===== src/rtl/pipe_hazard_ctrl_pkg.sv =====
// Shared constants for the pipeline hazard controller: MD FSM encodings,
// register-index width and the load-use comparison helper.
package pipe_hazard_ctrl_pkg;

    localparam int unsigned REG_IDX_W = 5;
    localparam int unsigned MD_CNT_W  = 8;

    localparam logic [1:0] MD_IDLE = 2'b00;
    localparam logic [1:0] MD_BUSY = 2'b01;
    localparam logic [1:0] MD_DONE = 2'b10;

    // x0 never carries a dependency, so a load targeting it cannot cause a stall
    function automatic logic load_use_hit(
        input logic                 ex_load,
        input logic [REG_IDX_W-1:0] ex_rd,
        input logic [REG_IDX_W-1:0] rs1,
        input logic [REG_IDX_W-1:0] rs2,
        input logic                 rs1_used,
        input logic                 rs2_used
    );
        return ex_load && (ex_rd != 5'd0) &&
               ((rs1_used && (rs1 == ex_rd)) || (rs2_used && (rs2 == ex_rd)));
    endfunction

endpackage


===== src/rtl/pipe_hazard_ctrl_if.sv =====
// Bundle of pipeline status inputs and stage control outputs of the hazard
// controller; master is the pipeline side, slave is the controller.
interface pipe_hazard_ctrl_if #(
    parameter int CNT_W = 32
);
    import pipe_hazard_ctrl_pkg::*;

    logic [REG_IDX_W-1:0] id_rs1;
    logic [REG_IDX_W-1:0] id_rs2;
    logic                 id_rs1_used;
    logic                 id_rs2_used;
    logic [REG_IDX_W-1:0] ex_rd;
    logic                 ex_load;
    logic                 ex_md;
    logic                 ex_redirect;
    logic                 if_ready;
    logic                 mem_req;
    logic                 mem_ready;

    logic                 pc_pause;
    logic                 if_id_pause;
    logic                 if_id_bubble;
    logic                 id_ex_pause;
    logic                 id_ex_bubble;
    logic                 ex_mem_pause;
    logic                 ex_mem_bubble;
    logic                 mem_wb_pause;
    logic                 mem_wb_bubble;
    logic                 md_busy;
    logic [CNT_W-1:0]     stall_cycles;

    modport master (
        output id_rs1, id_rs2, id_rs1_used, id_rs2_used, ex_rd, ex_load, ex_md,
               ex_redirect, if_ready, mem_req, mem_ready,
        input  pc_pause, if_id_pause, if_id_bubble, id_ex_pause, id_ex_bubble,
               ex_mem_pause, ex_mem_bubble, mem_wb_pause, mem_wb_bubble,
               md_busy, stall_cycles
    );

    modport slave (
        input  id_rs1, id_rs2, id_rs1_used, id_rs2_used, ex_rd, ex_load, ex_md,
               ex_redirect, if_ready, mem_req, mem_ready,
        output pc_pause, if_id_pause, if_id_bubble, id_ex_pause, id_ex_bubble,
               ex_mem_pause, ex_mem_bubble, mem_wb_pause, mem_wb_bubble,
               md_busy, stall_cycles
    );

endinterface


===== src/rtl/pipe_hazard_ctrl_md_timer.sv =====
// Occupancy timer for iterative mul/div in EX: keeps EX stalled so the op
// spends exactly MD_LATENCY cycles there, then parks in DONE until it leaves.
module pipe_md_timer
    import pipe_hazard_ctrl_pkg::*;
#(
    parameter int unsigned MD_LATENCY = 32
) (
    input  logic clock,
    input  logic reset,
    input  logic ex_md,
    input  logic hold,
    output logic md_stall,
    output logic md_busy
);

    localparam logic [MD_CNT_W-1:0] CNT_LOAD = MD_CNT_W'(MD_LATENCY - 2);

    logic [1:0]          state_r;
    logic [1:0]          state_nxt_s;
    logic [MD_CNT_W-1:0] cnt_r;
    logic [MD_CNT_W-1:0] cnt_nxt_s;

    // Next state; the counter keeps running under hold, only the start and the
    // DONE->IDLE release wait for the memory stall to clear
    always_comb begin
        state_nxt_s = state_r;
        cnt_nxt_s   = cnt_r;
        case (state_r)
            MD_IDLE: begin
                if (ex_md && !hold) begin
                    cnt_nxt_s   = CNT_LOAD;
                    state_nxt_s = (CNT_LOAD == {MD_CNT_W{1'b0}}) ? MD_DONE : MD_BUSY;
                end else begin
                    state_nxt_s = MD_IDLE;
                end
            end
            MD_BUSY: begin
                cnt_nxt_s = cnt_r - MD_CNT_W'(1);
                if (cnt_r == MD_CNT_W'(1)) begin
                    state_nxt_s = MD_DONE;
                end else begin
                    state_nxt_s = MD_BUSY;
                end
            end
            MD_DONE: begin
                if (hold) begin
                    state_nxt_s = MD_DONE;
                end else begin
                    state_nxt_s = MD_IDLE;
                end
            end
            default: begin
                state_nxt_s = MD_IDLE;
                cnt_nxt_s   = {MD_CNT_W{1'b0}};
            end
        endcase
    end

    // State and counter registers
    always_ff @(posedge clock or posedge reset) begin
        if (reset) begin
            state_r <= MD_IDLE;
            cnt_r   <= {MD_CNT_W{1'b0}};
        end else begin
            state_r <= state_nxt_s;
            cnt_r   <= cnt_nxt_s;
        end
    end

    assign md_busy  = (state_r == MD_BUSY);
    assign md_stall = ((state_r == MD_IDLE) && ex_md) || md_busy;

endmodule


===== src/rtl/pipe_hazard_ctrl.sv =====
// Central stall/flush controller for the 5-stage pipeline: fixed-priority
// pause/bubble generation, wrong-path fetch tracking and stall-cycle counting.
module pipe_hazard_ctrl
    import pipe_hazard_ctrl_pkg::*;
#(
    parameter int          XLEN       = 32,
    parameter int unsigned MD_LATENCY = 32,
    parameter int          CNT_W      = 32
) (
    input  logic               clock,
    input  logic               reset,
    pipe_hazard_ctrl_if.slave  hz
);

    if ((MD_LATENCY < 2) || (MD_LATENCY > 256) || (XLEN < 1)) begin : g_param_check
        $error("pipe_hazard_ctrl: illegal parameter value");
    end

    logic             mem_stall_s;
    logic             md_stall_s;
    logic             md_busy_s;
    logic             load_use_s;
    logic             fetch_stall_s;
    logic             redirect_win_s;
    logic             drop_nxt_s;
    logic             drop_pending_r;
    logic [CNT_W-1:0] stall_cycles_r;

    pipe_md_timer #(
        .MD_LATENCY (MD_LATENCY)
    ) u_md_timer (
        .clock    (clock),
        .reset    (reset),
        .ex_md    (hz.ex_md),
        .hold     (mem_stall_s),
        .md_stall (md_stall_s),
        .md_busy  (md_busy_s)
    );

    assign mem_stall_s    = hz.mem_req && !hz.mem_ready;
    assign load_use_s     = load_use_hit(hz.ex_load, hz.ex_rd, hz.id_rs1, hz.id_rs2,
                                         hz.id_rs1_used, hz.id_rs2_used);
    assign fetch_stall_s  = !hz.if_ready || drop_pending_r;
    assign redirect_win_s = hz.ex_redirect && !mem_stall_s && !md_stall_s;

    // A response arriving always retires the pending drop; a winning redirect
    // with no response this cycle marks the in-flight fetch as wrong-path
    assign drop_nxt_s = (redirect_win_s && !hz.if_ready) ? 1'b1 :
                        (hz.if_ready ? 1'b0 : drop_pending_r);

    // Fixed-priority pause/bubble mux: mem > mul/div > redirect > load-use > fetch
    always_comb begin
        hz.pc_pause      = 1'b0;
        hz.if_id_pause   = 1'b0;
        hz.if_id_bubble  = 1'b0;
        hz.id_ex_pause   = 1'b0;
        hz.id_ex_bubble  = 1'b0;
        hz.ex_mem_pause  = 1'b0;
        hz.ex_mem_bubble = 1'b0;
        hz.mem_wb_pause  = 1'b0;
        hz.mem_wb_bubble = 1'b0;
        if (reset) begin
            hz.pc_pause      = 1'b1;
            hz.if_id_bubble  = 1'b1;
            hz.id_ex_bubble  = 1'b1;
            hz.ex_mem_bubble = 1'b1;
            hz.mem_wb_bubble = 1'b1;
        end else if (mem_stall_s) begin
            hz.pc_pause      = 1'b1;
            hz.if_id_pause   = 1'b1;
            hz.id_ex_pause   = 1'b1;
            hz.ex_mem_pause  = 1'b1;
            hz.mem_wb_bubble = 1'b1;
        end else if (md_stall_s) begin
            hz.pc_pause      = 1'b1;
            hz.if_id_pause   = 1'b1;
            hz.id_ex_pause   = 1'b1;
            hz.ex_mem_bubble = 1'b1;
        end else if (hz.ex_redirect) begin
            hz.if_id_bubble  = 1'b1;
            hz.id_ex_bubble  = 1'b1;
        end else if (load_use_s) begin
            hz.pc_pause      = 1'b1;
            hz.if_id_pause   = 1'b1;
            hz.id_ex_bubble  = 1'b1;
        end else if (fetch_stall_s) begin
            hz.pc_pause      = 1'b1;
            hz.if_id_bubble  = 1'b1;
        end else begin
            hz.pc_pause      = 1'b0;
        end
    end

    // Wrong-path fetch tracking
    always_ff @(posedge clock or posedge reset) begin
        if (reset) begin
            drop_pending_r <= 1'b0;
        end else begin
            drop_pending_r <= drop_nxt_s;
        end
    end

    // Saturating count of cycles with the PC held
    always_ff @(posedge clock or posedge reset) begin
        if (reset) begin
            stall_cycles_r <= {CNT_W{1'b0}};
        end else if (hz.pc_pause && (stall_cycles_r != {CNT_W{1'b1}})) begin
            stall_cycles_r <= stall_cycles_r + CNT_W'(1);
        end else begin
            stall_cycles_r <= stall_cycles_r;
        end
    end

    assign hz.md_busy      = md_busy_s;
    assign hz.stall_cycles = stall_cycles_r;

endmodule

===== src/flat_wrapper.sv =====
// flat-port wrapper written by rule: the top's interface ports become plain ports
module pipe_hazard_ctrl_flat import pipe_hazard_ctrl_pkg::*;
#(
    parameter int          XLEN       = 32,
    parameter int unsigned MD_LATENCY = 32,
    parameter int          CNT_W      = 32
)
  (clock, reset, hz_id_rs1, hz_id_rs2, hz_id_rs1_used, hz_id_rs2_used, hz_ex_rd, hz_ex_load, hz_ex_md, hz_ex_redirect, hz_if_ready, hz_mem_req, hz_mem_ready, hz_pc_pause, hz_if_id_pause, hz_if_id_bubble, hz_id_ex_pause, hz_id_ex_bubble, hz_ex_mem_pause, hz_ex_mem_bubble, hz_mem_wb_pause, hz_mem_wb_bubble, hz_md_busy, hz_stall_cycles);
  pipe_hazard_ctrl_if #(.CNT_W(CNT_W)) hz_i ();
  input  logic clock;
  input  logic reset;
  input wire logic [$bits(hz_i.id_rs1)-1:0] hz_id_rs1;
  input wire logic [$bits(hz_i.id_rs2)-1:0] hz_id_rs2;
  input wire logic [$bits(hz_i.id_rs1_used)-1:0] hz_id_rs1_used;
  input wire logic [$bits(hz_i.id_rs2_used)-1:0] hz_id_rs2_used;
  input wire logic [$bits(hz_i.ex_rd)-1:0] hz_ex_rd;
  input wire logic [$bits(hz_i.ex_load)-1:0] hz_ex_load;
  input wire logic [$bits(hz_i.ex_md)-1:0] hz_ex_md;
  input wire logic [$bits(hz_i.ex_redirect)-1:0] hz_ex_redirect;
  input wire logic [$bits(hz_i.if_ready)-1:0] hz_if_ready;
  input wire logic [$bits(hz_i.mem_req)-1:0] hz_mem_req;
  input wire logic [$bits(hz_i.mem_ready)-1:0] hz_mem_ready;
  output wire logic [$bits(hz_i.pc_pause)-1:0] hz_pc_pause;
  output wire logic [$bits(hz_i.if_id_pause)-1:0] hz_if_id_pause;
  output wire logic [$bits(hz_i.if_id_bubble)-1:0] hz_if_id_bubble;
  output wire logic [$bits(hz_i.id_ex_pause)-1:0] hz_id_ex_pause;
  output wire logic [$bits(hz_i.id_ex_bubble)-1:0] hz_id_ex_bubble;
  output wire logic [$bits(hz_i.ex_mem_pause)-1:0] hz_ex_mem_pause;
  output wire logic [$bits(hz_i.ex_mem_bubble)-1:0] hz_ex_mem_bubble;
  output wire logic [$bits(hz_i.mem_wb_pause)-1:0] hz_mem_wb_pause;
  output wire logic [$bits(hz_i.mem_wb_bubble)-1:0] hz_mem_wb_bubble;
  output wire logic [$bits(hz_i.md_busy)-1:0] hz_md_busy;
  output wire logic [$bits(hz_i.stall_cycles)-1:0] hz_stall_cycles;
  assign hz_i.id_rs1 = hz_id_rs1;
  assign hz_i.id_rs2 = hz_id_rs2;
  assign hz_i.id_rs1_used = hz_id_rs1_used;
  assign hz_i.id_rs2_used = hz_id_rs2_used;
  assign hz_i.ex_rd = hz_ex_rd;
  assign hz_i.ex_load = hz_ex_load;
  assign hz_i.ex_md = hz_ex_md;
  assign hz_i.ex_redirect = hz_ex_redirect;
  assign hz_i.if_ready = hz_if_ready;
  assign hz_i.mem_req = hz_mem_req;
  assign hz_i.mem_ready = hz_mem_ready;
  assign hz_pc_pause = hz_i.pc_pause;
  assign hz_if_id_pause = hz_i.if_id_pause;
  assign hz_if_id_bubble = hz_i.if_id_bubble;
  assign hz_id_ex_pause = hz_i.id_ex_pause;
  assign hz_id_ex_bubble = hz_i.id_ex_bubble;
  assign hz_ex_mem_pause = hz_i.ex_mem_pause;
  assign hz_ex_mem_bubble = hz_i.ex_mem_bubble;
  assign hz_mem_wb_pause = hz_i.mem_wb_pause;
  assign hz_mem_wb_bubble = hz_i.mem_wb_bubble;
  assign hz_md_busy = hz_i.md_busy;
  assign hz_stall_cycles = hz_i.stall_cycles;
  pipe_hazard_ctrl #(.XLEN(XLEN), .MD_LATENCY(MD_LATENCY), .CNT_W(CNT_W)) u_core (.clock(clock), .reset(reset), .hz(hz_i));
endmodule

===== config.mk =====
export PLATFORM = asap7
export DESIGN_NAME = pipe_hazard_ctrl_flat
export DESIGN_NICKNAME = d
export VERILOG_FILES = /design/src/rtl/pipe_hazard_ctrl_pkg.sv /design/src/rtl/pipe_hazard_ctrl_if.sv /design/src/rtl/pipe_hazard_ctrl_md_timer.sv /design/src/rtl/pipe_hazard_ctrl.sv /design/src/flat_wrapper.sv
export SDC_FILE = /design/constraint.sdc
export NUM_CORES = 1
export LEC_CHECK = 0
export BUFFER_PORTS_ARGS = -buffer_cell BUFx2_ASAP7_75t_R
export CORE_AREA = 1.5 1.5 10.3 10.5
export CORNER = BC
export DETAILED_ROUTE_END_ITERATION = 6
export DIE_AREA = 0 0 11.8 12
export PLACE_DENSITY_LB_ADDON = 0.25
export SYNTH_ARGS = -nofsm -noshare
export SYNTH_HDL_FRONTEND = slang
export SYNTH_SLANG_ARGS = --single-unit

===== constraint.sdc =====
# times in ps, capacitances in fF
create_clock -name clock -period 330 [get_ports clock]
set_clock_uncertainty 15 [all_clocks]
set_input_delay 33 -clock clock [delete_from_list [all_inputs] [get_ports clock]]
set_output_delay 33 -clock clock [all_outputs]
set_load 0.5 [all_outputs]

===== asap7_excerpts/config.mk =====
# From asap7/config.mk (excerpt)
# A value set with ?= is a default, which the design's own settings replace.
export DONT_USE_CELLS          = *x1p*_ASAP7* *xp*_ASAP7*
export DONT_USE_CELLS          += SDF* ICG*
export PLACE_DENSITY ?= 0.60
export MIN_ROUTING_LAYER       ?= M2
export MIN_CLK_ROUTING_LAYER   ?= M4
export MAX_ROUTING_LAYER       ?= M7

===== asap7_excerpts/tech.lef =====
# From asap7/lef/asap7_tech_1x_201209.lef (excerpt)
LAYER M2
  TYPE ROUTING ;
  DIRECTION HORIZONTAL ;
  WIDTH 0.018 ;
  PITCH 0.045 0.036 ;
END M2
LAYER M3
  TYPE ROUTING ;
  DIRECTION VERTICAL ;
  PITCH 0.036 ;
  WIDTH 0.018 ;
END M3
LAYER M4
  TYPE ROUTING ;
  DIRECTION HORIZONTAL ;
  PITCH 0.048 ;
  WIDTH 0.024 ;
END M4
LAYER M5
  TYPE ROUTING ;
  DIRECTION VERTICAL ;
  PITCH 0.048 ;
  WIDTH 0.024 ;
END M5
LAYER M6
  TYPE ROUTING ;
  DIRECTION HORIZONTAL ;
  PITCH 0.064 ;
  WIDTH 0.032 ;
END M6
LAYER M7
  TYPE ROUTING ;
  DIRECTION VERTICAL ;
  PITCH 0.064 ;
  WIDTH 0.032 ;
  TYPE ROUTING ;
  DIRECTION VERTICAL ;
END M7
# From asap7/lef/asap7sc7p5t_28_R_1x_220121a.lef (excerpt)
SITE asap7sc7p5t
  CLASS CORE ;
  SIZE 0.054 BY 0.270 ;
END asap7sc7p5t

===== asap7_excerpts/setRC.tcl =====
# From asap7/setRC.tcl (excerpt)
# kohm/um and fF/um, for estimates until the routed wires are extracted.
set_layer_rc -layer M2 -resistance 4.62311E-02 -capacitance 1.84542E-01
set_layer_rc -layer M3 -resistance 3.63251E-02 -capacitance 1.53955E-01
set_layer_rc -layer M4 -resistance 2.03083E-02 -capacitance 1.89434E-01
set_layer_rc -layer M5 -resistance 1.93005E-02 -capacitance 1.71593E-01
set_layer_rc -layer M6 -resistance 1.18619E-02 -capacitance 1.76146E-01
set_layer_rc -layer M7 -resistance 1.25311E-02 -capacitance 1.47030E-01
set_wire_rc -signal -resistance 3.23151E-02 -capacitance 1.73323E-01
set_wire_rc -clock -resistance 5.13971E-02 -capacitance 1.44549E-01

===== asap7_excerpts/cells.lib =====
/* Excerpt of the cell library that the flow read, with its values unchanged. Cells: for some kinds
   of gate, the type with the most total area after synthesis of run 1. Some cells of the worst
   setup path after layout of run 1 are included. Delay tables are given for some arcs of that path.
   Units and nominal conditions, the same in each file, are given once. Everything else is left out.
   */
/* asap7/lib/NLDM/asap7sc7p5t_AO_RVT_FF_nldm_211120.lib.gz */
library (asap7sc7p5t_AO_RVT_FF_nldm_211120) {
  delay_model : table_lookup;
  capacitive_load_unit (1,ff);
  leakage_power_unit : "1pW";
  time_unit : "1ps";
  voltage_unit : "1V";
  nom_temperature : 0;
  nom_voltage : 0.77;
  operating_conditions (PVT_0P77V_0C) {
    process : 1;
    temperature : 0;
    voltage : 0.77;
  }
  cell (AO21x1_ASAP7_75t_R) {
    area : 0.08748;
    leakage_power () {
      value : 82.0151;
    }
    pin (Y) {
      direction : output;
      function : "(A1 * A2) + (B)";
    }
    pin (A1) {
      direction : input;
      capacitance : 0.620008;
    }
    pin (A2) {
      direction : input;
      capacitance : 0.634173;
    }
    pin (B) {
      direction : input;
      capacitance : 0.634463;
    }
  }
}
/* asap7/lib/NLDM/asap7sc7p5t_INVBUF_RVT_FF_nldm_220122.lib.gz */
library (asap7sc7p5t_INVBUF_RVT_FF_nldm_211120) {
  cell (INVx1_ASAP7_75t_R) {
    area : 0.04374;
    leakage_power () {
      value : 32.6162;
    }
    pin (Y) {
      direction : output;
      function : "!A";
    }
    pin (A) {
      direction : input;
      capacitance : 0.683716;
    }
  }
}
/* asap7/lib/NLDM/asap7sc7p5t_SIMPLE_RVT_FF_nldm_211120.lib.gz */
library (asap7sc7p5t_SIMPLE_RVT_FF_nldm_250407) {
  lu_table_template (delay_template_7x7) {
    variable_1 : input_net_transition;
    variable_2 : total_output_net_capacitance;
  }
  cell (NOR2x2_ASAP7_75t_R) {
    area : 0.1458;
    pin (Y) {
      direction : output;
      function : "(!A * !B)";
      timing () {
        related_pin : "A";
        timing_sense : negative_unate;
        timing_type : combinational;
        cell_rise (delay_template_7x7) {
          index_1 ("5, 10, 20, 40, 80, 160, 320");
          index_2 ("1.44, 2.88, 5.76, 11.52, 23.04, 46.08, 92.16");
          values ( \
            "6.8297, 8.7579, 12.5229, 19.9704, 34.7929, 64.4084, 123.62", \
            "8.0315, 10.0268, 13.8147, 21.2859, 36.1249, 65.7731, 124.969", \
            "9.58337, 11.9701, 16.1739, 23.7155, 38.6001, 68.2467, 127.481", \
            "11.6661, 14.6001, 19.6314, 28.2149, 43.3857, 73.1102, 132.35", \
            "14.1402, 18.0453, 24.4266, 34.8936, 52.2971, 82.6742, 142.055", \
            "16.9904, 22.2108, 30.758, 44.065, 65.2626, 100.323, 161.283", \
            "20.6604, 27.5909, 38.731, 56.3035, 83.4551, 126.25, 196.536" \
          );
        }
      }
    }
    pin (A) {
      direction : input;
      capacitance : 2.10831;
    }
    pin (B) {
      direction : input;
      capacitance : 2.22658;
    }
  }
  cell (OR4x1_ASAP7_75t_R) {
    area : 0.10206;
    cell_leakage_power : 68.2901;
    leakage_power () {
      value : 68.2901;
    }
    pin (Y) {
      direction : output;
      function : "(A) + (B) + (C) + (D)";
    }
    pin (A) {
      direction : input;
      capacitance : 0.65693;
    }
    pin (B) {
      direction : input;
      capacitance : 0.613645;
    }
    pin (C) {
      direction : input;
      capacitance : 0.612334;
    }
    pin (D) {
      direction : input;
      capacitance : 0.630443;
    }
  }
  cell (XNOR2x1_ASAP7_75t_R) {
    area : 0.17496;
    cell_leakage_power : 147.466;
    leakage_power () {
      value : 147.466;
    }
    pin (Y) {
      direction : output;
      function : "(A * B) + (!A * !B)";
    }
    pin (A) {
      direction : input;
      capacitance : 1.68122;
    }
    pin (B) {
      direction : input;
      capacitance : 1.69924;
    }
  }
  cell (XNOR2x2_ASAP7_75t_R) {
    area : 0.16038;
    pin (Y) {
      direction : output;
      function : "(A * B) + (!A * !B)";
      timing () {
        related_pin : "B";
        timing_sense : non_unate;
        timing_type : combinational;
        cell_rise (delay_template_7x7) {
          index_1 ("5, 10, 20, 40, 80, 160, 320");
          index_2 ("1.44, 2.88, 5.76, 11.52, 23.04, 46.08, 92.16");
          values ( \
            "20.2804, 22.5535, 26.6155, 34.3538, 49.5949, 79.9903, 140.713", \
            "21.748, 24.0141, 28.081, 35.8203, 51.0566, 81.4498, 142.173", \
            "24.3823, 26.647, 30.717, 38.4573, 53.7024, 84.1071, 144.818", \
            "27.984, 30.251, 34.3231, 42.0639, 57.2969, 87.6904, 148.423", \
            "33.1852, 35.4639, 39.5367, 47.2814, 62.5536, 92.9038, 153.617", \
            "40.6356, 42.9341, 47.0218, 54.7773, 70.0252, 100.459, 161.107", \
            "51.6216, 53.9281, 58.0407, 65.8239, 81.1063, 111.496, 172.279" \
          );
        }
      }
    }
    pin (A) {
      direction : input;
      capacitance : 1.08224;
    }
    pin (B) {
      direction : input;
      capacitance : 1.01434;
    }
  }
}
/* asap7/lib/NLDM/asap7sc7p5t_SEQ_RVT_FF_nldm_220123.lib */
library (asap7sc7p5t_SEQ_RVT_FF_nldm_220123) {
  cell (DFFASRHQNx1_ASAP7_75t_R) {
    area : 0.37908;
    leakage_power () {
      value : 190.671;
    }
    pin (QN) {
      direction : output;
      function : "IQN";
    }
    pin (CLK) {
      direction : input;
      capacitance : 0.503152;
    }
    pin (D) {
      direction : input;
      capacitance : 0.623429;
    }
    pin (RESETN) {
      direction : input;
      capacitance : 0.802909;
    }
    pin (SETN) {
      direction : input;
      capacitance : 1.16446;
    }
    ff (IQN,IQNN) {
      clear : "!SETN";
      clocked_on : "CLK";
      next_state : "!D";
      preset : "!RESETN";
    }
  }
}

==> Word level (Yosys, flattened, before mapping) <==
Index checks and enable logic that the tools add are counted.
{ "op_classes": {"n_mux": 36, "n_addsub": 2, "reduce_logical": 22, "n_eq_ne": 7, "bitwise": 1} }
{ "op_table": {"columns": ["op", "n"], "rows": [
  ["32-bit by 1-bit adder with 32-bit output, second input constant", 1],
  ["32-bit inequality test, second input constant", 1],
  ["1-bit 2-to-1 mux", 31],
  ["8-bit one-hot mux with 3 select lines", 1],
  ["1-bit logical AND", 11],
  ["5-bit equality test", 2],
  ["8-bit by 1-bit equality test with 1-bit output, second input constant", 1],
  ["8-bit 2-to-1 mux", 1],
  ["8-bit by 1-bit subtractor with 8-bit output, second input constant", 1],
  ["2-bit one-hot mux with 3 select lines", 1],
  ["5-bit nonzero test", 1],
  ["1-bit zero test", 4],
  ["2-bit 2-to-1 mux", 2],
  ["1-bit logical OR", 3],
  ["2-bit by 1-bit equality test with 1-bit output, second input constant", 1],
  ["2-bit equality test, second input constant", 1],
  ["2-bit zero test", 1],
  ["2-bit inequality test, second input constant", 1],
  ["2-bit AND reduction", 1],
  ["2-bit nonzero test", 1],
  ["1-bit inverter", 1]
]} }
{ "totals": {"input_bits": 25, "word_cells": 72, "register_bits": 43} }

==> Longest topological paths before layout <==
Gate-level depths: netlist of run 1.
{ "depth": {"word_depth": 10, "mapped_depth": 7} }

==> Cells and area by module <==
Synthesis of run 1 repeated with hierarchy kept, for this count alone.
{ "unflattened": {"cells_unflattened": 277, "hier_area_um2": 39.745} }
{ "modules_own_cells": {"columns": ["mod", "area_each_um2", "instances", "cells_per_inst"], "rows": [
  ["pipe_hazard_ctrl", 31.041, 1, 215],
  ["pipe_md_timer", 8.704, 1, 62]
]} }

==> Worst setup path before layout of run 1 <==
No wires, ideal clock.
{ "synth_path": {"kind": "flip-flop to flip-flop", "startpoint": "register u_core.stall_cycles_r[0] (netlist: u_core.hz.stall_cycles[0])", "endpoint": "register u_core.stall_cycles_r[2] (netlist: u_core.hz.stall_cycles[2])", "period_less_slack_ps": 267.8, "path_buffers": 1, "arrival_time_ps": 237.6, "setup_slack_ps": 62.2, "required_time_ps": 299.8, "path_stages_with_launch": 8, "path_cell_list": "DFFASRHQNx1 OR5x1 OR4x1 OR4x2 NOR2x2 BUFx6f OR4x1 XNOR2x1"} }
{ "synth_between": {"elab_chain_len": 2, "elab_cells_between_ends": 3} }
{ "synth_lines": {"columns": ["element", "line", "text"], "rows": [
  ["start, declared", "pipe_hazard_ctrl.sv:27", "logic [CNT_W-1:0] stall_cycles_r;"],
  ["start signal, assigned", "pipe_hazard_ctrl.sv:106", "stall_cycles_r <= {CNT_W{1'b0}};"],
  ["start signal, assigned", "pipe_hazard_ctrl.sv:108", "stall_cycles_r <= stall_cycles_r + CNT_W'(1);"],
  ["start signal, assigned", "pipe_hazard_ctrl.sv:110", "stall_cycles_r <= stall_cycles_r;"],
  ["parallel branches: the longest is 2 deep, another holds 32-bit by 1-bit adder with 32-bit output", null, null]
]} }
Parallel ways; which one is timed is not known.
A chain may end at the register's enable or synchronous reset.

==> Worst setup path after layout of run 1 <==
{ "layout_path": {"startpoint": "register u_core.stall_cycles_r[0] (netlist: u_core.hz.stall_cycles[0])", "endpoint": "register u_core.stall_cycles_r[10] (netlist: u_core.hz.stall_cycles[10])"} }
The elaborated chain is that of the path after synthesis.

==> Use of the excerpt's cells after synthesis of run 1 <==
{ "synth_cell_usage": {"columns": ["lib_cell", "n", "area_um2"], "rows": [
  ["DFFASRHQNx1", 43, 16.300],
  ["XNOR2x1", 19, 3.324],
  ["XNOR2x2", 19, 3.047],
  ["OR4x1", 24, 2.449],
  ["INVx1", 47, 2.056],
  ["AO21x1", 17, 1.487],
  ["NOR2x2", 1, 0.146],
  ["other types (21)", 92, 9.098],
  ["total", 262, 37.908]
]} }

==> Worst setup path after layout of run 1, arc by arc <==
With extracted wires. A load is pins plus wire; the timer also models wire resistance, so a delay can differ from the table's value at that load.
{ "layout_path_start": {"kind": "flip-flop to flip-flop", "launch_clock_arrival_ps": 39.4} }
{ "layout_arcs": {"columns": ["lib_cell", "pins", "edge_in_out", "wire_delay_in_ps", "in_slew_ps", "load_fF", "cell_delay_ps"], "rows": [
  ["DFFASRHQNx1", "CLK to QN", "rise to fall", 0.0, 28.6, 5.58, 61.7],
  ["OR5x1", "E to Y", "fall to fall", 0.4, 41.0, 2.75, 44.0],
  ["OR4x1", "D to Y", "fall to fall", 0.3, 22.7, 1.70, 31.7],
  ["OR4x2", "B to Y", "fall to fall", 0.2, 15.6, 7.21, 42.2],
  ["NOR2x2", "A to Y", "fall to rise", 1.0, 28.6, 20.95, 35.4],
  ["OR5x1", "E to Y", "rise to rise", 5.4, 72.2, 1.10, 30.0],
  ["XNOR2x2", "B to Y", "rise to rise", 0.1, 11.4, 0.89, 21.2]
]} }
{ "layout_path_end": {"arrival_time_ps": 313.1, "required_time_ps": 343.3, "setup_slack_ps": 30.2} }

==> results of run 1 <==
logic make-up after synthesis:
| logic type | Yosys count | synth area share [%] |
|---|---|---|
| AO/OA/AOI/OAI | 37 | 9.77 |
| buffers and inverters | 56 | 7.77 |
| XOR/XNOR | 38 | 16.8 |
| other | 2 | 0.231 |
| AND/OR/NAND/NOR | 86 | 22.4 |
| flip-flops | 43 | 43.0 |
path summary, 6_finish.rpt:
path	from	end	slack, ps	cells past startpoint
setup / recovery	u_core.hz.stall_cycles[0]	u_core.hz.stall_cycles[10]	30	6
setup reg to reg	u_core.hz.stall_cycles[0]	u_core.hz.stall_cycles[10]	30	6
hold reg to reg	u_core.hz.stall_cycles[31]	u_core.hz.stall_cycles[31]	24	1
max in group asynchronous	reset	u_core.hz.stall_cycles[12]	245	3
min in group asynchronous	reset	u_core.hz.stall_cycles[25]	12	3
hold / removal	hz_ex_redirect	u_core.drop_pending_r	4	4
worst min-delay path, cell delays in order:
cell                 delay, ps
BUFx2_ASAP7_75t_R           14
INVx1_ASAP7_75t_R            7
OR3x1_ASAP7_75t_R           12
AOI21x1_ASAP7_75t_R          6
flip-flops by register name, indices dropped and copies added, names as in the netlist:
| name | count |
|---|---|
| u_core.hz.stall_cycles | 32 |
| u_core.u_md_timer.cnt_r | 8 |
| u_core.u_md_timer.state_r | 2 |
| u_core.drop_pending_r | 1 |
cell usage in the layout, fill, tap and decap left out, types with 2 or more instances in the layout:
master and n:
NOR2x1_ASAP7_75t_R 5, OR3x2_ASAP7_75t_R 2, BUFx3_ASAP7_75t_R 2, OR4x2_ASAP7_75t_R 2, BUFx2_ASAP7_75t_R 72, XNOR2x2_ASAP7_75t_R 19, OR3x1_ASAP7_75t_R 14, NAND2x1_ASAP7_75t_R 5
TIEHIx1_ASAP7_75t_R 43, AOI21x1_ASAP7_75t_R 4, INVx1_ASAP7_75t_R 47, AO21x1_ASAP7_75t_R 17, OAI21x1_ASAP7_75t_R 5, OR4x1_ASAP7_75t_R 24, OA21x2_ASAP7_75t_R 9, XNOR2x1_ASAP7_75t_R 19
AND2x2_ASAP7_75t_R 8, AND4x1_ASAP7_75t_R 4, DFFASRHQNx1_ASAP7_75t_R 43, AND3x1_ASAP7_75t_R 10, OR5x1_ASAP7_75t_R 9
power by group:
| part | switching, mW | internal [mW] |
|---|---|---|
| registers | 0.0778 | 0.297 |
| logic | 0.184 | 0.239 |
| clock network | 0.0649 | 0.0565 |
| total | 0.327 | 0.593 |
through the flow:
stage / instance area, um^2 / hold WS, ps / power, mW
finish: 46.8 / 3.52 / 0.919
global route: 46.8 / 2.73 / 0.958
CTS: 46.8 / 2.81 / 0.926
detailed placement: 45.8 / 24.6 / 0.808
global placement: 45.8 / 24.5 / 0.803
floorplan: 39.7 / 12.0 / 0.699
area by class of cell:
cell class,count,area (um^2)
fill,418,28.8
multi-input combinational,161,18.6
sequential,43,16.3
timing repair buffer,70,5.21
inverter,47,2.06
tie,44,1.92
tap,64,1.87
clock buffer,7,0.773
clock inverter,1,0.0729
cells in the mapped netlist, drive strengths merged:
master,count,share of area [%]
TIELO,1,0.12
NOR2,6,1.5
AO22,1,0.35
AO21,17,3.9
OR3,16,3.8
DFFASRHQN,43,43
OR2,1,0.46
OAI21,5,1.5
AND4,4,1.1
AND3,10,2.3
OA21,9,2.4
AND2,8,1.8
AOI21,4,1.2
OR5,9,2.8
BUF,9,2.3
XNOR2,38,17
TIEHI,1,0.12
AO32,1,0.31
NAND2,5,1.2
INV,47,5.4
NOR3,1,0.42
OR4,26,7.1
routing by layer:
| layer | up-vias | part of all wire, % | GRT usage [%] |
|---|---|---|---|
| M1 | 1030 | - | - |
| M2 | 1474 | 36 | 13.9 |
| M3 | 152 | 47 | 11.6 |
| M4 | 33 | 15 | 4.38 |
| M5 | 0 | 1.8 | 1.05 |
| M6 | 0 | 0 | 0 |
| M7 | - | 0 | 0 |
==> metrics list, run 1 <==
- Run status: finished clean
- Post-CTS sizing: 0
- CP most frequent cell: OR5x1_ASAP7_75t_R
* M3 WL post-DR: 332 um
- The die is 12 um tall.
- The number of antenna diodes in the final layout is 0.
- In the routed design, unresolved DRC markers number 0.
- Final layout net count: between 300 and 400
- CP Launch Type: flip-flop
- Buffers added on ports: 65
- Via density: 6.15
- Setup repair after global routing left no endpoint under its margin.
- Buffers inserted during clock tree synthesis total 5.
- For this run, the number of Yosys warnings is 1.
* Clock insertion delay at the later pin of the skew report: just over 40 ps
- Family with the most delay on the worst path: simple AND/OR/NAND/NOR gates
* Count of antenna-violating nets left after detailed routing: 0
- For this design the static power due to leakage is 25.4 nW.
- FF+latch count, synth: 43
- After legalization and detailed placement, the total HPWL measured 559 um.
* Period utilisation layout: 90.8%
* PD cells: between 15,000 and 20,000 nW/um^2
- Once the floorplan was initialized, standard cells occupied 50.2% of the core.
- The number of max-slew violations in the final report is 0.
- At the placement stage, the worst setup path has a slack of 38.0 ps.
- Hold violation total from the final report: 0
- CTS hold repair buffers: 2
- Synthesis-to-finish area growth: 23.4%
- Length of routed wiring on M2: 260 um
* Worst supply voltage drop on vdd: 4.50 mV
- Data on the critical path arrives at its endpoint at 313 ps.
- The die is 11.8 um wide.
- Clock root buffer master: BUFx2_ASAP7_75t_R
* Drt pass-1 iters: 3
* Critical path type: flip-flop to flip-flop
- At the pin with the least slew margin, the transition time is roughly 120 ps.
- Combined area of all synthesized cells: 37.9 um^2
* Clock period minus worst slack: between 200 and 300 ps
- The critical path goes through OR5x1, OR4x1, OR4x2, NOR2x2, OR5x1, XNOR2x2.
- Relative slew slack: 63.1%
- Summed over all layers, the global routing overflow is 0.
- On the worst path, the slowest cell contributes a delay of 62 ps.
* Clock-pin slew reported for the worst setup and hold paths after clock tree synthesis: slightly below 30 ps
- Number of placed I/O pins: 67
- # clock sinks: 43
- For this block, the routed nets add up to ~710 um of wire.
* DR iter-0 viols: 60
- Average instance area after synthesis: roughly 0.14 um^2
- Post-DR wirelength/cell: 1.63 um
- Share of layout cells above drive strength 1: 32.2%
- TritonCTS built the clock tree.
* Post-route setup slack: between 30 and 40 ps
- Final GP Congestion: between 0.5 and 0.6
- CTS H-Tree Depth: 2
* Worst path slowest cell: DFFASRHQNx1_ASAP7_75t_R
- Count of non-filler cells in the finished layout: approximately 440
* Placed insts: 427
* Sequential cell area fraction in the yosys report: 43.0%
* Number of setup violations in the final report: 0
* Required time of the critical path: 343 ps
- Post-CTS Setup Repair Bufs: 0
- Across the run, the number of max-cap violations was 0.
- Together, buffers and inverters on the worst path number 0.
- Overall global routing resource usage: around 6.3%
* Total die area: 142 um^2
- Cell Rows: 32
* Number of unique standard cell types used by synthesis: 28
- Pin count of the biggest net entering global routing: 44
* Core ar.: 75.6 um^2
* Maximum fanout count along the critical path: 28
- Worst setup EP type: flip-flop
- The routed design uses 106 um of M4 wire.
- Wire length of the first global-routing pass: 1200 um
- Final core utilization: 61.9%
- Via count of the first global-routing pass: 2,521
* Clock Tree Buf Depth: 2
* Detailed-route via count: 2,689
* Total negative slack: 0 ps
- Hold crit path type: primary input to flip-flop
* Max Freq: 3340 MHz
* Number of instances in the synthesized netlist: 262
(Power assumes the default switching activity.)
==> run 2, diff against run 1 <==
--- a/config.mk
+++ b/config.mk
@@ -6,10 +6,12 @@
 export NUM_CORES = 1
 export LEC_CHECK = 0
 export BUFFER_PORTS_ARGS = -buffer_cell BUFx2_ASAP7_75t_R
+export CAP_MARGIN = 5
 export CORE_AREA = 1.5 1.5 10.3 10.5
 export CORNER = BC
 export DETAILED_ROUTE_END_ITERATION = 6
 export DIE_AREA = 0 0 11.8 12
+export MAX_ROUTING_LAYER = M5
 export PLACE_DENSITY_LB_ADDON = 0.25
 export SYNTH_ARGS = -nofsm -noshare
 export SYNTH_HDL_FRONTEND = slang
==> run 2 against run 1 <==
  * Combinational power hardly changed
  * Via count down 2.9%
  * First-iteration DRC count fell by 5.0%
  * Sequential share of layout area is the same
  * Critical path depth unchanged
  * Critical endpoint unchanged
==> metrics list, run 2 (synthesis gave the netlist of run 1 again) <==
- The flow ran to the end, and the final reports show no timing, DRC or antenna violations.
- Using the TritonRoute via totals, the vias-per-cell ratio works out to roughly 6.
- The library cells used most frequently in the layout, excluding fill and tap cells, are BUFx2_ASAP7_75t_R (72), INVx1_ASAP7_75t_R (47), DFFASRHQNx1_ASAP7_75t_R (43), TIEHIx1_ASAP7_75t_R (43), OR4x1_ASAP7_75t_R (24).
- Port buffering added between 60 and 70 buffers.
- R2R Path Start: u_core.hz.stall_cycles[0]
- The floorplan has 32 rows.
* Data arrival time of the critical path: ~310 ps
* Terminus of the critical flop-to-flop path: u_core.hz.stall_cycles[10]
* Count of antenna-violating nets left after detailed routing: 0
- The region available for standard cell placement spans 75.6 um^2.
- Worst-case setup slack after placement: 38.3 ps
* Clock Tree Buf Depth: 2
* Total length of routed wires: roughly 700 um
- In this run the static leakage power is 25.4 nW.
* CTS H-Tree Depth: 2
- The later pin in the worst-skew pair is clocked with a latency of a little over 40 ps.
* Detailed-route via count: 2,612
- Cells fill 61.9% of the core in the end.
- Of the available clock period, the critical path in the final layout requires between 90% and 100%.
- # clock sinks: between 40 and 50
- Count of non-filler cells in the finished layout: 437
- DR iter-0 viols: 57
* Overall global routing resource usage: between 7 and 8%
- In the post-route analysis, the smallest setup slack over all paths is 30.1 ps.
- The die is between 10 and 15 um wide.
- Worst setup EP type: flip-flop
- Pin count of the biggest net entering global routing: 44
- The via count of the first global-routing pass was 2,514.
* Clock root buffer master: BUFx2_ASAP7_75t_R
* Critical path launch point: u_core.hz.stall_cycles[0]
- Ant. Diodes: 0
* Final GP Congestion: 0.611
* Most frequent standard cell in the layout excluding fill and tap cells: BUFx2_ASAP7_75t_R
- The die is 12 um tall.
* Maximum capacitance violations: 0
- Clock buffers created by TritonCTS: 5
- Wire length of the first global-routing pass: 1160 um
* Min-delay src: hz_ex_redirect
- The critical path in this run is classified as flip-flop to flip-flop.
- Fillers: 431
- The clock period could shrink to 300 ps.
* FF-to-FF setup slack: 30 ps
* Effective utilization at floorplan: about half
- Summed over all nets, the half-perimeter wirelength after detailed placement is 548 um.
* Post-DR wirelength/cell: 1.59 um
* Number of placed I/O pins: 67
- Hold violation total from the final report: 0
- Synthesis-to-finish area growth: 23.4%
* Worst-Margin Slew: 111 ps
- Hold crit path type: primary input to flip-flop
- After detailed routing, the number of remaining DRC violations is 0.
- Across the VDD grid, the largest voltage drop is between 4 and 5 mV.
- Max Slew Vio Count: 0
- The completed layout was analyzed and its total power is 0.919 mW.
- Setup violations remaining at the end of the flow were counted as 0.
- Required time of the critical path: 344 ps
- For the worst flop-to-flop path, the logic depth is 6.
- For this run the aggregate overflow at the end of global routing stands at 0.
- Setup repair after global routing left no endpoint under its margin.
* Share of layout cells above drive strength 1: 32.2%
- Counting tap cells, the placed design contains a total of 427 instances.
- Measured against its own limit, the worst slew margin works out to 65.3%.
* Number of cells on the worst hold path: 4
- Drt pass-1 iters: 2
- TritonCTS clock tree: built
- Final layout net count: 397
- Total die area: 142 um^2
- Clock-pin slew reported for the worst setup and hold paths after clock tree synthesis: 28 ps
- Max Freq: 3330 MHz
* Hold worst-path end: u_core.drop_pending_r
- The register with the most flip-flops in the layout has 32 of them.
* Maximum fanout count along the critical path: 28
- PD cells: 19,600 nW/um^2
- Total negative slack: 0 ps
* CP Launch Type: flip-flop
run 2: area by class of cell:
type                    count  area [um^2]  share of cell area [%]
multi-input cells         161         18.6                    39.7
flip-flops and latches     43         16.3                    34.9
repair buffers             70         5.21                    11.1
inverters                  47         2.06                    4.40
tie cells                  44         1.92                    4.11
well taps                  64         1.87                    3.99
clock buffers               7        0.773                    1.65
clock inverters             1       0.0729                   0.156
run 2: routing by layer:
layer  up-vias  global-route usage, %  wire length (um)
M1        1030                      -                 -
M2        1391                   14.2               266
M3         160                   10.4               301
M4          31                   3.81                98
M5           0                   2.15                30
M6           0                      -                 0
M7           -                      -                 0
run 2: worst max-delay path by stage:
stage,end,slack [ps],cells past startpoint
after floorplan,u_core.hz.stall_cycles[2],62,7
after global placement,u_core.hz.stall_cycles[10],44,6
after detailed placement,u_core.hz.stall_cycles[3],38,6
after CTS,u_core.hz.stall_cycles[3],33,6
after global routing,u_core.hz.stall_cycles[10],25,6
final,u_core.hz.stall_cycles[10],30,6
run 2: repair_timing:
action                                 CTS  global route
resized for setup                        0             0
endpoints found under the hold margin    1             0
setup endpoints to repair                0             0
setup buffers                            0             0
hold buffers                             2             0
run 2: where the power goes:
group | internal [mW] | switching [mW]
Clock | 0.0565 | 0.0649
Combinational | 0.239 | 0.183
Sequential | 0.297 | 0.0782
Total | 0.593 | 0.326
run 2: metrics by stage:
stage | hold slack (ps) | area, um^2
2_1_floorplan | 12.0 | 39.7
5_1_grt | 1.42 | 46.8
3_3_place_gp | 24.5 | 45.8
6_report | 4.11 | 46.8
4_1_cts | 2.28 | 46.8
3_5_place_dp | 24.5 | 45.8
run 2: worst max-delay path, stage by stage (launching register included):
cell and delay (ps):
DFFASRHQNx1_ASAP7_75t_R 62, OR5x1_ASAP7_75t_R 44, OR4x1_ASAP7_75t_R 31, OR4x2_ASAP7_75t_R 42, NOR2x2_ASAP7_75t_R 35, OR5x1_ASAP7_75t_R 30
XNOR2x2_ASAP7_75t_R 21
==> run 3, diff against run 2 <==
--- a/config.mk
+++ b/config.mk
@@ -7,10 +7,10 @@
 export LEC_CHECK = 0
 export BUFFER_PORTS_ARGS = -buffer_cell BUFx2_ASAP7_75t_R
 export CAP_MARGIN = 5
-export CORE_AREA = 1.5 1.5 10.3 10.5
+export CORE_AREA = 1.5 1.5 11.4 11.6
 export CORNER = BC
 export DETAILED_ROUTE_END_ITERATION = 6
-export DIE_AREA = 0 0 11.8 12
+export DIE_AREA = 0 0 12.9 13.1
 export MAX_ROUTING_LAYER = M5
 export PLACE_DENSITY_LB_ADDON = 0.25
 export SYNTH_ARGS = -nofsm -noshare
==> constraint.sdc (replaced) <==
# times in ps, capacitances in fF
create_clock -name clock -period 290 [get_ports clock]
set_clock_uncertainty 15 [all_clocks]
set_input_delay 29 -clock clock [delete_from_list [all_inputs] [get_ports clock]]
set_output_delay 29 -clock clock [all_outputs]
set_load 5 [all_outputs]
==> run 3 against run 2 <==
  * Die area increased by 19%
  * Sequential power increased by 11%
  * Critical path type unchanged
  * Largest power group unchanged
  * Cell count rose by 3.0%
  * Clock power is 39% higher
  * Via count is 5.3% higher
  * Sequential cell count unchanged
  * Routed wire length increased by 10%
  * Critical path depth stayed put
  * Critical endpoint is now u_core.hz.stall_cycles[3]
  * Combinational power is 47% higher
  * Register-to-register slack worse by 17 ps
==> metrics list, run 3 (synthesis gave the netlist of run 1 again) <==
- Run status: finished clean
- Counting I/O delays and the setup requirement, the final critical path takes ~280 ps.
- At the pin with the least slew margin, the transition time is 107 ps.
* Clock buffers created by TritonCTS: 5
* Pin count of the biggest net entering global routing: 44
- Leaving out fill and tap cells, the most frequent cell in the layout is BUFx2_ASAP7_75t_R.
- Drt pass-1 iters: 3
* Length in cells of the worst reg-to-reg path: 6
* Flip-flop count of the largest register, all copies and words added: 32
- Clock insertion delay at the later pin of the skew report: 41 ps
* Max Freq: 3610 MHz
- Via density: about 6.1
* Required time of the critical path: 303 ps
- Number of setup violations in the final report: 0
- TritonCTS built the clock tree.
- Hold violation total from the final report: 0
- Post-DR wirelength/cell: 1.70 um
- Detailed-placement wirelength estimate: 580 um
- From bottom edge to top edge, the die measures 13.1 um.
* Multi-input gate area in the final layout: about 19 um^2
* PD cells: approximately 25,000 nW/um^2
* Fillers: between 500 and 600
- Ant. Diodes: 0
- RSZ-0062 raised after global routing: no
* CP Launch Type: flip-flop
- CTS built an H-tree with a depth of 2.
* Cell area after layout: between 40 and 50 um^2
- The core region is between 90 and 100 um^2.
- The count of nets left with antenna violations once routing finished came out at 0.
* Buffers added on ports: 65
- The worst setup path is captured at a flip-flop.
- Wire length of the first global-routing pass: 1210 um
- Headroom to the max-slew limit came out at 66.6%.
* Effective utilization at floorplan: about two fifths
- Wire length on M4: 90 um
* # clock sinks: 43
- For this block, wires on M2 add up to 312 um.
- Worst supply voltage drop on vdd: between 6 and 7 mV
* Critical path launch point: u_core.hz.stall_cycles[8]
- Cells with a size suffix above 1 make up 33.1% of the layout.
- Clock Tree Buf Depth: 2
- In this run the worst hold path is classified as primary input to asynchronous set/reset pin.
- After detailed routing, the number of remaining DRC violations is 0.
- By startpoint and endpoint, the worst setup path is classified as flip-flop to flip-flop.
* R2R Path Start: u_core.hz.stall_cycles[8]
- Of the available clock period, the critical path in the final layout requires 95.5%.
* Max Slew Vio Count: 0
- Global routing finished with a remaining overflow of 0.
* Via count of the first global-routing pass: 2,649
* Number of placed I/O pins: 67
- The die is 12.9 um wide.
- Maximum capacitance violations: 0
- At the worst endpoint, the arrival time is 290 ps.
- Standard cell area after detailed placement: ~46 um^2
* Overall global routing resource usage: 7.19%
* DR iter-0 viols: 73
- In this run the clock root is driven by a BUFx2_ASAP7_75t_R.
* Total die area: 169 um^2
- Cell Rows: 36
- For the final routed database, the setup TNS stands at 0 ps.
- The final route contains between 2k and 3k vias.
- Maximum fanout count along the critical path: 14
- Final layout net count: 402
- The analysis attributes to cell leakage a power of 26.0 nW.
- Summed over all layers, the routed wires come to 766 um.
- The top cell types in the final layout, fill and taps aside, are BUFx2_ASAP7_75t_R (73), INVx1_ASAP7_75t_R (47), DFFASRHQNx1_ASAP7_75t_R (43), TIEHIx1_ASAP7_75t_R (43), OR4x1_ASAP7_75t_R (24).
* Clock-pin slew reported for the worst setup and hold paths after clock tree synthesis: about 30 ps
- Synthesis-to-finish area growth: 25.8%
- Final GP Congestion: 0.571
* M3 WL post-DR: 335 um
- Across the whole layout, storage elements account for roughly 16 um^2.
-- run 3: changes by cell type in the layout (fill, tap and decap cells not counted) --
cell,before,now
NOR2x2_ASAP7_75t_R,1,2
BUFx12_ASAP7_75t_R,1,3
BUFx3_ASAP7_75t_R,2,5
INVx3_ASAP7_75t_R,1,0
BUFx2_ASAP7_75t_R,72,73
BUFx8_ASAP7_75t_R,1,0
-- run 3: per-stage QoR --
step | utilization (%) | total power [mW] | hold slack (ps) | cells | setup slack (ps)
floorplan | - | 0.908 | 8.03 | 304 | 21.8
global placement | 48.1 | 1.04 | 23.8 | 437 | 14.2
detailed placement | 48.1 | 1.04 | 24.4 | 437 | 9.82
CTS | 49.5 | 1.21 | 8.79 | 449 | 5.47
global route | 49.7 | 1.25 | 9.66 | 450 | 6.86
finish | 49.7 | 1.21 | 7.54 | 450 | 13.1
-- run 3: path summary, 6_finish.rpt --
path | end | slack [ps]
worst max-delay path | u_core.hz.stall_cycles[3] | 13
worst min-delay path | u_core.u_md_timer.cnt_r[6] | 8
worst max register to register | u_core.hz.stall_cycles[3] | 13
worst min register to register | u_core.hz.stall_cycles[31] | 25
max in group asynchronous | u_core.hz.stall_cycles[3] | 217
min in group clock | u_core.drop_pending_r | 10
-- run 3: routing by layer --
metal	track usage, %	up-vias	part of all wire (%)
M3	10.0	162	44
M7	-	-	0
M1	-	1042	-
M5	1.85	0	3.5
M4	2.78	25	12
M6	-	0	0
M2	12.6	1522	41
-- run 3: critical path, stage by stage, from the launching register on --
cell and delay [ps]:
DFFASRHQNx1_ASAP7_75t_R 56, OR4x1_ASAP7_75t_R 40, OR3x2_ASAP7_75t_R 29, OR4x2_ASAP7_75t_R 46, NOR2x2_ASAP7_75t_R 27, OR5x1_ASAP7_75t_R 26, XNOR2x2_ASAP7_75t_R 21
-- run 3: where the power goes --
part           switching (mW)  internal, mW
Combinational           0.334         0.285
Clock                  0.0748        0.0935
Sequential             0.0797         0.338
-- run 3: repair_timing --
item,CTS,global route
endpoints found under the setup margin,1,4
endpoints found under the hold margin,1,0
pin swaps,0,1
setup buffers,1,0
resized for setup,0,1
gates cloned,0,1
hold buffers,3,0
-- run 3: layout make-up --
cell class / count / area share (%)
repair buffers: 74 / 11.6
multi-input cells: 162 / 39.2
clock buffers: 8 / 2.23
flip-flops and latches: 43 / 34.2
well taps: 72 / 4.40
tie cells: 44 / 4.03
inverters: 47 / 4.31
